The PDK used here is ASAP7 with modified .lib files: the timing, capacitance and power values were changed, while the .lef, .gds and wire RC files are unchanged. All results below are for the modified .lib, and differ from what the original PDK gives.

File: src/rtl/id_ex_stage_reg.sv
// ID/EX pipeline register with load-use hazard detection; 1-cycle capture latency.
// Optional macro ID_EX_FLUSH_EN honours id_flush; otherwise only reset and hazards load bubbles.
module id_ex_stage_reg #(
    parameter int DATA_W     = 32,
    parameter int REG_ADDR_W = 5
) (
    input  logic                  clk,
    input  logic                  rst,
    input  logic [REG_ADDR_W-1:0] if_id_rs,
    input  logic [REG_ADDR_W-1:0] if_id_rt,
    input  logic [REG_ADDR_W-1:0] if_id_rd,
    input  logic [DATA_W-1:0]     id_read_data1,
    input  logic [DATA_W-1:0]     id_read_data2,
    input  logic [DATA_W-1:0]     id_imm,
    input  logic                  id_reg_write,
    input  logic                  id_mem_read,
    input  logic                  id_mem_write,
    input  logic                  id_mem_to_reg,
    input  logic                  id_alu_src,
    input  logic                  id_reg_dst,
    input  logic [1:0]            id_alu_op,
    input  logic                  id_flush,
    output logic [REG_ADDR_W-1:0] id_ex_rs,
    output logic [REG_ADDR_W-1:0] id_ex_rt,
    output logic [REG_ADDR_W-1:0] id_ex_rd,
    output logic [DATA_W-1:0]     id_ex_read_data1,
    output logic [DATA_W-1:0]     id_ex_read_data2,
    output logic [DATA_W-1:0]     id_ex_imm,
    output logic                  id_ex_reg_write,
    output logic                  id_ex_mem_read,
    output logic                  id_ex_mem_write,
    output logic                  id_ex_mem_to_reg,
    output logic                  id_ex_alu_src,
    output logic                  id_ex_reg_dst,
    output logic [1:0]            id_ex_alu_op,
    output logic                  pc_write,
    output logic                  if_id_write,
    output logic                  hazard_stall
);

    typedef struct packed {
        logic [REG_ADDR_W-1:0] rs;
        logic [REG_ADDR_W-1:0] rt;
        logic [REG_ADDR_W-1:0] rd;
        logic [DATA_W-1:0]     data1;
        logic [DATA_W-1:0]     data2;
        logic [DATA_W-1:0]     imm;
        logic                  reg_write;
        logic                  mem_read;
        logic                  mem_write;
        logic                  mem_to_reg;
        logic                  alu_src;
        logic                  reg_dst;
        logic [1:0]            alu_op;
    } id_ex_t;

    id_ex_t stage_q;
    id_ex_t stage_d;
    id_ex_t dec_in;
    logic   flush_act;

`ifdef ID_EX_FLUSH_EN
    assign flush_act = id_flush;
`else
    logic unused_flush;
    assign unused_flush = id_flush;
    assign flush_act    = 1'b0;
`endif

    // Hazard looks only at the registered load, so a bubble self-clears the stall.
    assign hazard_stall = stage_q.mem_read && (stage_q.rt != '0) &&
                          ((stage_q.rt == if_id_rs) || (stage_q.rt == if_id_rt));
    assign pc_write     = ~hazard_stall;
    assign if_id_write  = ~hazard_stall;

    always_comb begin
        dec_in            = '0;
        dec_in.rs         = if_id_rs;
        dec_in.rt         = if_id_rt;
        dec_in.rd         = if_id_rd;
        dec_in.data1      = id_read_data1;
        dec_in.data2      = id_read_data2;
        dec_in.imm        = id_imm;
        dec_in.reg_write  = id_reg_write;
        dec_in.mem_read   = id_mem_read;
        dec_in.mem_write  = id_mem_write;
        dec_in.mem_to_reg = id_mem_to_reg;
        dec_in.alu_src    = id_alu_src;
        dec_in.reg_dst    = id_reg_dst;
        dec_in.alu_op     = id_alu_op;
    end

    always_comb begin
        stage_d = dec_in;
        if (flush_act || hazard_stall) begin
            stage_d = '0;
        end
    end

    always_ff @(posedge clk or posedge rst) begin
        if (rst) begin
            stage_q <= '0;
        end else begin
            stage_q <= stage_d;
        end
    end

    assign id_ex_rs         = stage_q.rs;
    assign id_ex_rt         = stage_q.rt;
    assign id_ex_rd         = stage_q.rd;
    assign id_ex_read_data1 = stage_q.data1;
    assign id_ex_read_data2 = stage_q.data2;
    assign id_ex_imm        = stage_q.imm;
    assign id_ex_reg_write  = stage_q.reg_write;
    assign id_ex_mem_read   = stage_q.mem_read;
    assign id_ex_mem_write  = stage_q.mem_write;
    assign id_ex_mem_to_reg = stage_q.mem_to_reg;
    assign id_ex_alu_src    = stage_q.alu_src;
    assign id_ex_reg_dst    = stage_q.reg_dst;
    assign id_ex_alu_op     = stage_q.alu_op;

endmodule

File: config.mk
export PLATFORM = asap7
export DESIGN_NAME = id_ex_stage_reg
export DESIGN_NICKNAME = d
export VERILOG_FILES = /design/src/rtl/id_ex_stage_reg.sv
export SDC_FILE = /design/constraint.sdc
export NUM_CORES = 1
export LEC_CHECK = 0
export BC_NLDM_LIB_FILES = /design/modified/asap7sc7p5t_AO_RVT_FF_nldm_211120.lib /design/modified/asap7sc7p5t_INVBUF_RVT_FF_nldm_220122.lib /design/modified/asap7sc7p5t_OA_RVT_FF_nldm_211120.lib /design/modified/asap7sc7p5t_SIMPLE_RVT_FF_nldm_211120.lib /design/modified/asap7sc7p5t_SEQ_RVT_FF_nldm_220123.lib
export BUFFER_PORTS_ARGS = -buffer_cell BUFx2_ASAP7_75t_R
export CORE_ASPECT_RATIO = 1.2
export CORE_MARGIN = 1
export CORE_UTILIZATION = 52
export CORNER = BC
export CTS_BUF_LIST = BUFx8_ASAP7_75t_R BUFx16f_ASAP7_75t_R
export DETAILED_ROUTE_END_ITERATION = 7
export PLACE_DENSITY = 0.95
export SYNTH_ARGS = -nofsm -noshare
export SYNTH_HDL_FRONTEND = slang
export SYNTH_SLANG_ARGS = --single-unit
File: constraint.sdc
# times in ps, capacitances in fF
create_clock -name clk -period 665 [get_ports clk]
set_input_delay 33.25 -clock clk [delete_from_list [all_inputs] [get_ports clk]]
set_output_delay 33.25 -clock clk [all_outputs]
set_load 5 [all_outputs]
File: asap7_excerpts/config.mk
# Excerpt of asap7/config.mk
# A value set with ?= is a default, which the design's own settings replace.
export DONT_USE_CELLS          = *x1p*_ASAP7* *xp*_ASAP7*
export DONT_USE_CELLS          += SDF* ICG*
export PLACE_DENSITY ?= 0.60
export MIN_ROUTING_LAYER       ?= M2
export MIN_CLK_ROUTING_LAYER   ?= M4
export MAX_ROUTING_LAYER       ?= M7
File: asap7_excerpts/tech.lef
# Excerpt of asap7/lef/asap7_tech_1x_201209.lef
LAYER M2
  TYPE ROUTING ;
  DIRECTION HORIZONTAL ;
  WIDTH 0.018 ;
  PITCH 0.045 0.036 ;
END M2
LAYER M3
  TYPE ROUTING ;
  DIRECTION VERTICAL ;
  PITCH 0.036 ;
  WIDTH 0.018 ;
END M3
LAYER M4
  TYPE ROUTING ;
  DIRECTION HORIZONTAL ;
  PITCH 0.048 ;
  WIDTH 0.024 ;
END M4
LAYER M5
  TYPE ROUTING ;
  DIRECTION VERTICAL ;
  PITCH 0.048 ;
  WIDTH 0.024 ;
END M5
LAYER M6
  TYPE ROUTING ;
  DIRECTION HORIZONTAL ;
  PITCH 0.064 ;
  WIDTH 0.032 ;
END M6
LAYER M7
  TYPE ROUTING ;
  DIRECTION VERTICAL ;
  PITCH 0.064 ;
  WIDTH 0.032 ;
  TYPE ROUTING ;
  DIRECTION VERTICAL ;
END M7
# Excerpt of asap7/lef/asap7sc7p5t_28_R_1x_220121a.lef
SITE asap7sc7p5t
  CLASS CORE ;
  SIZE 0.054 BY 0.270 ;
END asap7sc7p5t
File: asap7_excerpts/setRC.tcl
# Excerpt of asap7/setRC.tcl
# Resistance in kohm and capacitance in fF, per um of wire. Final timing uses extracted values instead.
set_layer_rc -layer M2 -resistance 4.62311E-02 -capacitance 1.84542E-01
set_layer_rc -layer M3 -resistance 3.63251E-02 -capacitance 1.53955E-01
set_layer_rc -layer M4 -resistance 2.03083E-02 -capacitance 1.89434E-01
set_layer_rc -layer M5 -resistance 1.93005E-02 -capacitance 1.71593E-01
set_layer_rc -layer M6 -resistance 1.18619E-02 -capacitance 1.76146E-01
set_layer_rc -layer M7 -resistance 1.25311E-02 -capacitance 1.47030E-01
set_wire_rc -signal -resistance 3.23151E-02 -capacitance 1.73323E-01
set_wire_rc -clock -resistance 5.13971E-02 -capacitance 1.44549E-01
File: asap7_excerpts/modified/cells.lib
/* Modified .lib (not the original ASAP7 values) */
/* An excerpt, not the whole library; the values are the modified ones that the flow read. Cells:
   for some kinds of gate, the type with the most instances after synthesis of the first run. It
   also covers part of the worst setup path after synthesis of the first run. Delay tables are given
   for some arcs of that path, cut to the rows and columns near its slews and loads. Of an arc's
   conditions, only those that set its delay on the path are kept. The other tables are samples, cut
   to their first index points. Units and nominal conditions, the same in each file, are given once.
   Other cells, attributes and tables are omitted. */
/* /design/modified/asap7sc7p5t_AO_RVT_FF_nldm_211120.lib (modified) */
library (asap7sc7p5t_AO_RVT_FF_nldm_211120) {
  delay_model : table_lookup;
  capacitive_load_unit (1,ff);
  leakage_power_unit : "1pW";
  time_unit : "1ps";
  voltage_unit : "1V";
  nom_voltage : 0.77;
  lu_table_template (delay_template_7x7_x1) {
    variable_1 : input_net_transition;
    variable_2 : total_output_net_capacitance;
  }
  cell (AO221x2_ASAP7_75t_R) {
    area : 0.16038;
    leakage_power () {
      value : 92.8104;
    }
    pin (Y) {
      direction : output;
      function : "(A1 * A2) + (B1 * B2) + (C)";
      timing () {
        related_pin : "A2";
        timing_sense : positive_unate;
        timing_type : combinational;
        when : "(A1 * B1 * !B2 * !C)";
        cell_fall (delay_template_7x7_x1) {
          index_1 ("10, 20");
          index_2 ("1.44, 2.88, 5.76, 11.52");
          values ( \
            "33.1264, 36.7991, 42.6783, 52.5073", \
            "35.4257, 39.0909, 44.9764, 54.8209" \
          );
        }
      }
    }
    pin (A1) {
      direction : input;
      capacitance : 0.555381;
      rise_capacitance : 0.547697;
      fall_capacitance : 0.555381;
    }
    pin (A2) {
      direction : input;
      capacitance : 0.518795;
      rise_capacitance : 0.516573;
      fall_capacitance : 0.518795;
    }
    pin (B1) {
      direction : input;
      capacitance : 0.604867;
      rise_capacitance : 0.604773;
      fall_capacitance : 0.604867;
    }
    pin (B2) {
      direction : input;
      capacitance : 0.569359;
      rise_capacitance : 0.569359;
      fall_capacitance : 0.564387;
    }
    pin (C) {
      direction : input;
      capacitance : 0.566038;
      rise_capacitance : 0.558304;
      fall_capacitance : 0.566038;
    }
  }
}
/* /design/modified/asap7sc7p5t_INVBUF_RVT_FF_nldm_220122.lib (modified) */
library (asap7sc7p5t_INVBUF_RVT_FF_nldm_211120) {
  lu_table_template (delay_template_7x7_x1) {
    variable_1 : input_net_transition;
    variable_2 : total_output_net_capacitance;
  }
  power_lut_template (power_template_7x7_x1) {
    variable_1 : input_transition_time;
    variable_2 : total_output_net_capacitance;
  }
  cell (BUFx2_ASAP7_75t_R) {
    area : 0.0729;
    pin (Y) {
      direction : output;
      function : "A";
      timing () {
        related_pin : "A";
        timing_sense : positive_unate;
        timing_type : combinational;
        cell_fall (delay_template_7x7_x1) {
          index_1 ("5, 10, 20, 40");
          index_2 ("2.88, 5.76, 11.52, 23.04");
          values ( \
            "19.975, 24.8589, 33.7446, 50.9718", \
            "22.0737, 26.9201, 35.8031, 53.0493", \
            "26.0856, 30.9354, 39.7645, 57.0012", \
            "32.337, 37.3522, 46.2972, 63.556" \
          );
        }
      }
    }
    pin (A) {
      direction : input;
      capacitance : 0.623205;
      rise_capacitance : 0.623205;
      fall_capacitance : 0.622842;
    }
  }
  cell (BUFx6f_ASAP7_75t_R) {
    area : 0.1458;
    leakage_power () {
      value : 161.777;
    }
    pin (Y) {
      direction : output;
      function : "A";
    }
    pin (A) {
      direction : input;
      capacitance : 1.43981;
      rise_capacitance : 1.43981;
      fall_capacitance : 1.43599;
    }
  }
  cell (INVx1_ASAP7_75t_R) {
    area : 0.04374;
    leakage_power () {
      value : 25.7668;
    }
    pin (Y) {
      direction : output;
      function : "!A";
      timing () {
        related_pin : "A";
        timing_sense : negative_unate;
        timing_type : combinational;
        cell_rise (delay_template_7x7_x1) {
          index_1 ("5, 10, 20");
          index_2 ("0.72, 1.44");
          values ( \
            "7.72209, 10.6583", \
            "9.9196, 13.1586", \
            "13.0295, 17.3319" \
          );
        }
      }
      internal_power () {
        related_pin : "A";
        rise_power (power_template_7x7_x1) {
          index_1 ("5, 10, 20");
          index_2 ("0.72, 1.44");
          values ( \
            "0.227926, 0.234743", \
            "0.219454, 0.223557", \
            "0.222413, 0.224017" \
          );
        }
      }
    }
    pin (A) {
      direction : input;
      capacitance : 0.909342;
      rise_capacitance : 0.909292;
      fall_capacitance : 0.909342;
    }
  }
}
/* /design/modified/asap7sc7p5t_SIMPLE_RVT_FF_nldm_211120.lib (modified) */
library (asap7sc7p5t_SIMPLE_RVT_FF_nldm_250407) {
  lu_table_template (delay_template_7x7) {
    variable_1 : input_net_transition;
    variable_2 : total_output_net_capacitance;
  }
  power_lut_template (power_template_7x7) {
    variable_1 : input_transition_time;
    variable_2 : total_output_net_capacitance;
  }
  cell (AND2x2_ASAP7_75t_R) {
    area : 0.08748;
    cell_leakage_power : 74.9394;
    leakage_power () {
      value : 74.9394;
    }
    pin (Y) {
      direction : output;
      function : "(A * B)";
      timing () {
        related_pin : "A";
        timing_sense : positive_unate;
        timing_type : combinational;
        cell_rise (delay_template_7x7) {
          index_1 ("5, 10");
          index_2 ("1.44, 2.88");
          values ( \
            "14.953, 17.5134", \
            "15.9511, 18.509" \
          );
        }
      }
      internal_power () {
        related_pin : "B";
        rise_power (power_template_7x7) {
          index_1 ("5, 10, 20");
          index_2 ("1.44, 2.88");
          values ( \
            "1.0048, 1.03836", \
            "0.989611, 1.01894", \
            "0.97049, 0.988631" \
          );
        }
      }
    }
    pin (A) {
      direction : input;
      capacitance : 0.508974;
      rise_capacitance : 0.508974;
      fall_capacitance : 0.498812;
    }
    pin (B) {
      direction : input;
      capacitance : 0.51931;
      rise_capacitance : 0.518525;
      fall_capacitance : 0.51931;
    }
  }
  cell (OR5x1_ASAP7_75t_R) {
    area : 0.11664;
    cell_leakage_power : 24.2007;
    leakage_power () {
      value : 24.2007;
    }
    pin (Y) {
      direction : output;
      function : "(A) + (B) + (C) + (D) + (E)";
      timing () {
        related_pin : "E";
        timing_sense : positive_unate;
        timing_type : combinational;
        cell_fall (delay_template_7x7) {
          index_1 ("5, 10");
          index_2 ("0.72, 1.44, 2.88");
          values ( \
            "31.1932, 34.3366, 39.4367", \
            "32.0205, 35.156, 40.2669" \
          );
        }
      }
    }
    pin (A) {
      direction : input;
      capacitance : 0.663788;
      rise_capacitance : 0.663788;
      fall_capacitance : 0.66156;
    }
    pin (B) {
      direction : input;
      capacitance : 0.611299;
      rise_capacitance : 0.597968;
      fall_capacitance : 0.611299;
    }
    pin (C) {
      direction : input;
      capacitance : 0.608955;
      rise_capacitance : 0.594977;
      fall_capacitance : 0.608955;
    }
    pin (D) {
      direction : input;
      capacitance : 0.60943;
      rise_capacitance : 0.594366;
      fall_capacitance : 0.60943;
    }
    pin (E) {
      direction : input;
      capacitance : 0.657129;
      rise_capacitance : 0.641106;
      fall_capacitance : 0.657129;
    }
  }
  cell (TIEHIx1_ASAP7_75t_R) {
    area : 0.04374;
    cell_leakage_power : 0.397829;
    leakage_power () {
      value : 0.397829;
    }
    pin (H) {
      direction : output;
      function : "1";
    }
  }
  cell (XNOR2x2_ASAP7_75t_R) {
    area : 0.16038;
    cell_leakage_power : 98.7936;
    leakage_power () {
      value : 98.7936;
    }
    pin (Y) {
      direction : output;
      function : "(A * B) + (!A * !B)";
      timing () {
        related_pin : "A";
        timing_sense : negative_unate;
        timing_type : combinational;
        when : "!B";
        cell_fall (delay_template_7x7) {
          index_1 ("40, 80, 160");
          index_2 ("1.44, 2.88, 5.76");
          values ( \
            "37.4548, 40.5081, 45.5525", \
            "42.7511, 45.798, 50.8575", \
            "49.7733, 52.8317, 57.8895" \
          );
        }
      }
    }
    pin (A) {
      direction : input;
      capacitance : 1.17964;
      rise_capacitance : 1.17265;
      fall_capacitance : 1.17964;
    }
    pin (B) {
      direction : input;
      capacitance : 1.10563;
      rise_capacitance : 1.10563;
      fall_capacitance : 1.00086;
    }
  }
}
/* /design/modified/asap7sc7p5t_SEQ_RVT_FF_nldm_220123.lib (modified) */
library (asap7sc7p5t_SEQ_RVT_FF_nldm_220123) {
  lu_table_template (delay_template_7x7) {
    variable_1 : input_net_transition;
    variable_2 : total_output_net_capacitance;
  }
  power_lut_template (passive_power_template_7x1) {
    variable_1 : input_transition_time;
  }
  cell (DFFASRHQNx1_ASAP7_75t_R) {
    area : 0.37908;
    leakage_power () {
      value : 76.2684;
    }
    pin (QN) {
      direction : output;
      function : "IQN";
      timing () {
        related_pin : "CLK";
        timing_sense : non_unate;
        timing_type : rising_edge;
        cell_rise (delay_template_7x7) {
          index_1 ("5, 10");
          index_2 ("2.88, 5.76");
          values ( \
            "75.0147, 90.6931", \
            "77.4901, 93.1652" \
          );
        }
      }
    }
    pin (CLK) {
      direction : input;
      capacitance : 0.674224;
      rise_capacitance : 0.674224;
      fall_capacitance : 0.673964;
      internal_power () {
        when : "(!D * !RESETN * !SETN * !QN)";
        rise_power (passive_power_template_7x1) {
          index_1 ("5, 10");
          values ( \
            "0.337845, 0.332957" \
          );
        }
      }
    }
    pin (D) {
      direction : input;
      capacitance : 0.835395;
      rise_capacitance : 0.835395;
      fall_capacitance : 0.831485;
    }
    pin (RESETN) {
      direction : input;
      capacitance : 1.0759;
      rise_capacitance : 1.0759;
      fall_capacitance : 1.07241;
    }
    pin (SETN) {
      direction : input;
      capacitance : 1.56038;
      rise_capacitance : 1.55723;
      fall_capacitance : 1.56038;
    }
    ff (IQN,IQNN) {
      clear : "!SETN";
      clocked_on : "CLK";
      next_state : "!D";
      preset : "!RESETN";
    }
  }
}
(results with the modified .lib)
### Use of the excerpt's cells after synthesis of the first run

Cells by type:

| cell type | count | area (µm²) |
|---|---|---|
| INVx1 | 121 | 5.293 |
| DFFASRHQNx1 | 119 | 45.111 |
| AND2x2 | 109 | 9.535 |
| XNOR2x2 | 10 | 1.604 |
| BUFx6f | 10 | 1.458 |
| BUFx2 | 4 | 0.292 |
| OR5x1 | 2 | 0.233 |
| AO221x2 | 1 | 0.160 |
| TIEHIx1 | 1 | 0.044 |
| types not in the excerpt (2) | 11 | 1.560 |
| total | 388 | 65.289 |

### Worst setup path after synthesis of the first run, arc by arc

OpenSTA, ideal clock, no wires.

| launch | value |
|---|---|
| path kind | reg2out |
| clock arrival at the launching flip-flop | 0.0 ps |

Arc by arc:

| cell type | pins | transitions | input slew (ps) | fanout | load (fF) | arc delay (ps) | output arrival (ps) |
|---|---|---|---|---|---|---|---|
| DFFASRHQNx1 | CLK to QN | rise to rise | 0.0 | 4 | 3.82 | 77.7 | 77.7 |
| XNOR2x2 | A to Y | rise to fall | 53.1 | 1 | 0.66 | 37.5 | 115.2 |
| OR5x1 | E to Y | fall to fall | 9.0 | 1 | 0.52 | 31.0 | 146.2 |
| AO221x2 | A2 to Y | fall to fall | 10.1 | 4 | 3.30 | 37.7 | 183.9 |
| BUFx2 | A to Y | fall to fall | 19.6 | 11 | 10.30 | 37.7 | 221.6 |
| BUFx2 | A to Y | fall to fall | 36.2 | 1 | 5.00 | 34.8 | 256.4 |

| at the end point | value |
|---|---|
| arrival time | 256.4 ps |
| data required time | 631.8 ps |
| setup slack | 375.3 ps |

(results with the modified .lib)
==> impl_metrics.tcl, run 1 <==
set metrics [dict create \
    synth.area.top_cells "DFFASRHQNx1, AND2x2, INVx1" \
    synth_top_cell_by_area "DFFASRHQNx1" \
    syn_area_sq_um 65.29 \
    clkSinkCount 119 \
    yosys_warnings 1 \
    synth_cell_types 11 \
    io_pins 244 \
    synth.yosys.seq_area_share_pct 69.09 \
    place_congestion 0.5916 \
    clockRootBuffer "BUFx8" \
    dpl_cell_area_sq_um 89.23 \
    portBuffers 242 \
    yosysTopAreaCellShare_pct 69.09 \
    dp_hpwl_microns 1151 \
    rows 45 \
    synthesis.instances 388 \
    error_line "[ERROR DPL-0033] detailed placement checks failed during check placement." \
    cts_made_buffers 17 \
    status "stopped before the end" \
    htreeDepth 4 \
    grt_max_degree 120 \
    die_h_microns 14.27 \
    ys_ff_latch 119 \
    clk_path_buf_depth 2 \
    syn_area_per_cell_sq_um 0.1683 \
    die_width_microns 12.23 \
    start_util_pct 52.93 \
    stop_stage "global routing" \
]
-- timing repair --
item,CTS
setup buffers,0
gates resized for setup,0
hold endpoints to repair,119
hold buffers,174
-- synthesized netlist by cell type --
cell type    instances
BUFx2                4
XNOR2x2             10
BUFx6f              10
AO221x2              1
TIEHIx1              1
OR5x1                2
DFFASRHQNx1        119
AND2x4              10
INVx1              121
AND4x1               1
AND2x2             109
-- cell families after synthesis --
| kind of cell | Yosys count | share of synthesized area (%) |
|---|---|---|
| XOR/XNOR | 10 | 2.456 |
| AO/OA/AOI/OAI | 1 | 0.2456 |
| AND/OR/NAND/NOR | 122 | 17.35 |
| flip-flops | 119 | 69.09 |
| buffers and inverters | 135 | 10.79 |
| other | 1 | 0.06699 |
-- stage by stage --
| step | setup slack, ps | std cells |
|---|---|---|
| CTS | 213.1 | 1030 |
| detailed placement | 275.9 | 826 |
| global placement | 282.8 | 826 |
| floorplan | 206.6 | 506 |
==> run 2, diff against run 1 <==
- CORE_ASPECT_RATIO: 1.2 -> not set
- CORE_UTILIZATION: 52 -> 40
- CTS_BUF_LIST: BUFx8_ASAP7_75t_R BUFx16f_ASAP7_75t_R -> not set
- PLACE_DENSITY: 0.95 -> not set
- PLACE_DENSITY_LB_ADDON: not set -> 0.15
(results with the modified .lib)
==> run 2 against run 1 <==
The flow now finishes without violations. Synthesized cell count unchanged. Synthesized area did not move.
==> impl_metrics.tcl, run 2 <==
set metrics [dict create \
    status "complete, no violations" \
    drt_wl_total_microns 1803 \
    ir_drop_uv 2321 \
    place_congestion 0.5722 \
    postRouteAntennaNets 0 \
    synthesis.instances 388 \
    cts.repair.resized 0 \
    htreeDepth 4 \
    hp-start "id_alu_op[0]" \
    dp_hpwl_microns 1076 \
    drt_iter0_drc 87 \
    final_common_cell "BUFx2" \
    cp-end-kind "output pin" \
    busiest_layer "M3" \
    syn_to_final_growth_pct 84.44 \
    final_cell_mix "BUFx2, INVx1, DFFASRHQNx1, TIEHIx1, AND2x2" \
    synthArstFlopShare_pct 100.0 \
    clk_pin_slew_worst_paths_ps 17 \
    firstDrtPassIters 3 \
    slew_headroom_pct 35.80 \
    setup_violations 0 \
    clk_path_buf_depth 2 \
    worst_pin_slew_ps 205.4 \
    crit_required_ps 632 \
    io_pins 244 \
    cap_violations 0 \
    die_width_microns 14.78 \
    core_area_sq_um 161.7 \
    yosysTopAreaCellShare_pct 69.09 \
    m3WireLength_microns 944 \
    via_per_inst 4.887 \
    die_area_sq_um 218.3 \
    r2r_slack_ps 232 \
    cts_made_buffers 17 \
    portBuffers 242 \
    holdPathEnd "id_ex_alu_op[0]$_DFF_PP0_" \
    yosys_warnings 1 \
    clock_latency_ps 83 \
    grt_usage_pct 8.966 \
    grtUsagem2_pct 15.56 \
    synth.yosys.seq_area_share_pct 69.09 \
    ys.flop_type "DFFASRHQNx1" \
    start_util_pct 40.37 \
    powerDensity_nw_per_um2 6522 \
    p_leak_uw 0.03825 \
    wl_per_cell_microns 1.472 \
    cts_setup_buffers 0 \
    die_h_microns 14.78 \
    cp.arrival_ps 426 \
    fin_nets 1240 \
    antennaDiodeCount 0 \
    wl_m4_microns 232 \
    hp-class "input pin to flip-flop" \
    power_uw 785.4 \
    rows 47 \
    synth.area.top_cells "DFFASRHQNx1, AND2x2, INVx1" \
    r2r_cells 6 \
    worstReg2RegEnd "id_ex_imm[7]$_DFF_PP0_" \
    wirelength_m2_microns 513 \
    synth_top_cell_by_area "DFFASRHQNx1" \
    yosys-top-cells-count "INVx1, DFFASRHQNx1, AND2x2" \
    critPathMaxFanout 59 \
    use_m4_pct 5.426 \
    globalRoutem3Util_pct 18.26 \
    clockRootBuffer "BUFx4" \
    gr-total-overflow 0 \
    clock_skew_ps 5.265 \
    utilization_pct 74.46 \
    max_freq_ghz 2.179 \
    finalHoldViolCount 0 \
    r2r-start "id_ex_rt[1]$_DFF_PP0_" \
    ys_ff_latch 119 \
    grt_pass1_vias 5364 \
    syn_area_per_cell_sq_um 0.1683 \
    crit_type "flip-flop to output pin" \
    clkSinkCount 119 \
    vias 5987 \
    grt_first_pass_wirelength_microns 2405 \
    syn_area_sq_um 65.29 \
    synth_cell_types 11 \
    rsz0062_at_grt "false" \
    fin_tns_setup_ps 0 \
    whs_path_depth 5 \
    fillers 727 \
    cp-start-kind "flip-flop" \
    min_period_over_period_pct 69.02 \
    drc_errors 0 \
    fin_crit_ps 459.0 \
    finalMaxSlewViolations 0 \
    cts_tree "built" \
    grt_max_degree 65 \
    yosysMostFrequentCell "INVx1" \
    drive_gt1_share_pct 68.08 \
]
[run 2: worst max path at each step]
stage / start / endpoint / slack, ps / depth (start not counted)
after floorplan: rst / id_ex_alu_op[0]$_DFF_PP0_ / 207 / 1
after CTS: id_ex_rt[1]$_DFF_PP0_ / hazard_stall / 212 / 5
after global routing: id_ex_rt[1]$_DFF_PP0_ / hazard_stall / 190 / 5
final: id_ex_rt[1]$_DFF_PP0_ / hazard_stall / 206 / 5
after global placement: id_ex_rt[0]$_DFF_PP0_ / id_ex_alu_op[1]$_DFF_PP0_ / 277 / 5
after detailed placement: id_ex_rt[1]$_DFF_PP0_ / id_ex_alu_op[0]$_DFF_PP0_ / 273 / 5
[run 2: layer usage]
metal | vias up | part of all wire (%)
M1 | 2391 | -
M6 | 0 | 0
M5 | 0 | 6.2
M3 | 412 | 52
M2 | 3043 | 28
M7 | - | 0
M4 | 141 | 13
[run 2: repair_timing]
action | 4_1_cts | 5_1_grt
hold endpoints to repair | 149 | 92
endpoints found under the setup margin | 0 | 0
hold buffers | 174 | 188
[run 2: through the flow]
| step | setup slack, ps | cells | hold slack (ps) | cell area [sq um] |
|---|---|---|---|---|
| global route | 190.2 | 1225 | 0.6360 | 120.4 |
| detailed placement | 273.2 | 831 | 45.47 | 89.38 |
| floorplan | 206.6 | 506 | 29.04 | 70.45 |
| CTS | 211.9 | 1037 | -44.26 | 106.7 |
| global placement | 276.6 | 831 | 45.51 | 89.38 |
| finish | 206.0 | 1225 | 3.656 | 120.4 |
[run 2: cells by family after synthesis]
group                  share of synthesized area (%)
AO/OA/AOI/OAI                                 0.2456
XOR/XNOR                                       2.456
buffers and inverters                          10.79
flip-flops                                     69.09
other                                        0.06699
AND/OR/NAND/NOR                                17.35
[run 2: critical path, cell delays in order, from the launching register on]
cell and delay [ps]:
DFFASRHQNx1 91, XNOR2x2 40, OR5x1 32, AO221x2 88, INVx1 34, BUFx2 34
[run 2: layout make-up]
cell class / count / area (sq um) / area share, %
clock buffers: 23 / 4.024 / 3.342
well taps: 94 / 2.741 / 2.276
clock inverters: 9 / 0.6269 / 0.5206
tie cells: 119 / 5.205 / 4.323
flip-flops and latches: 119 / 45.11 / 37.46
inverters: 121 / 5.322 / 4.419
repair buffers: 607 / 44.29 / 36.78
multi-input cells: 133 / 13.09 / 10.87
[run 2: where the power goes]
group	internal, uW	switching [uW]	total, uW
logic	119	89.4	208
registers	237	8.46	246
clock network	196	136	332
No activity file was read; power rests on OpenSTA's default activity.
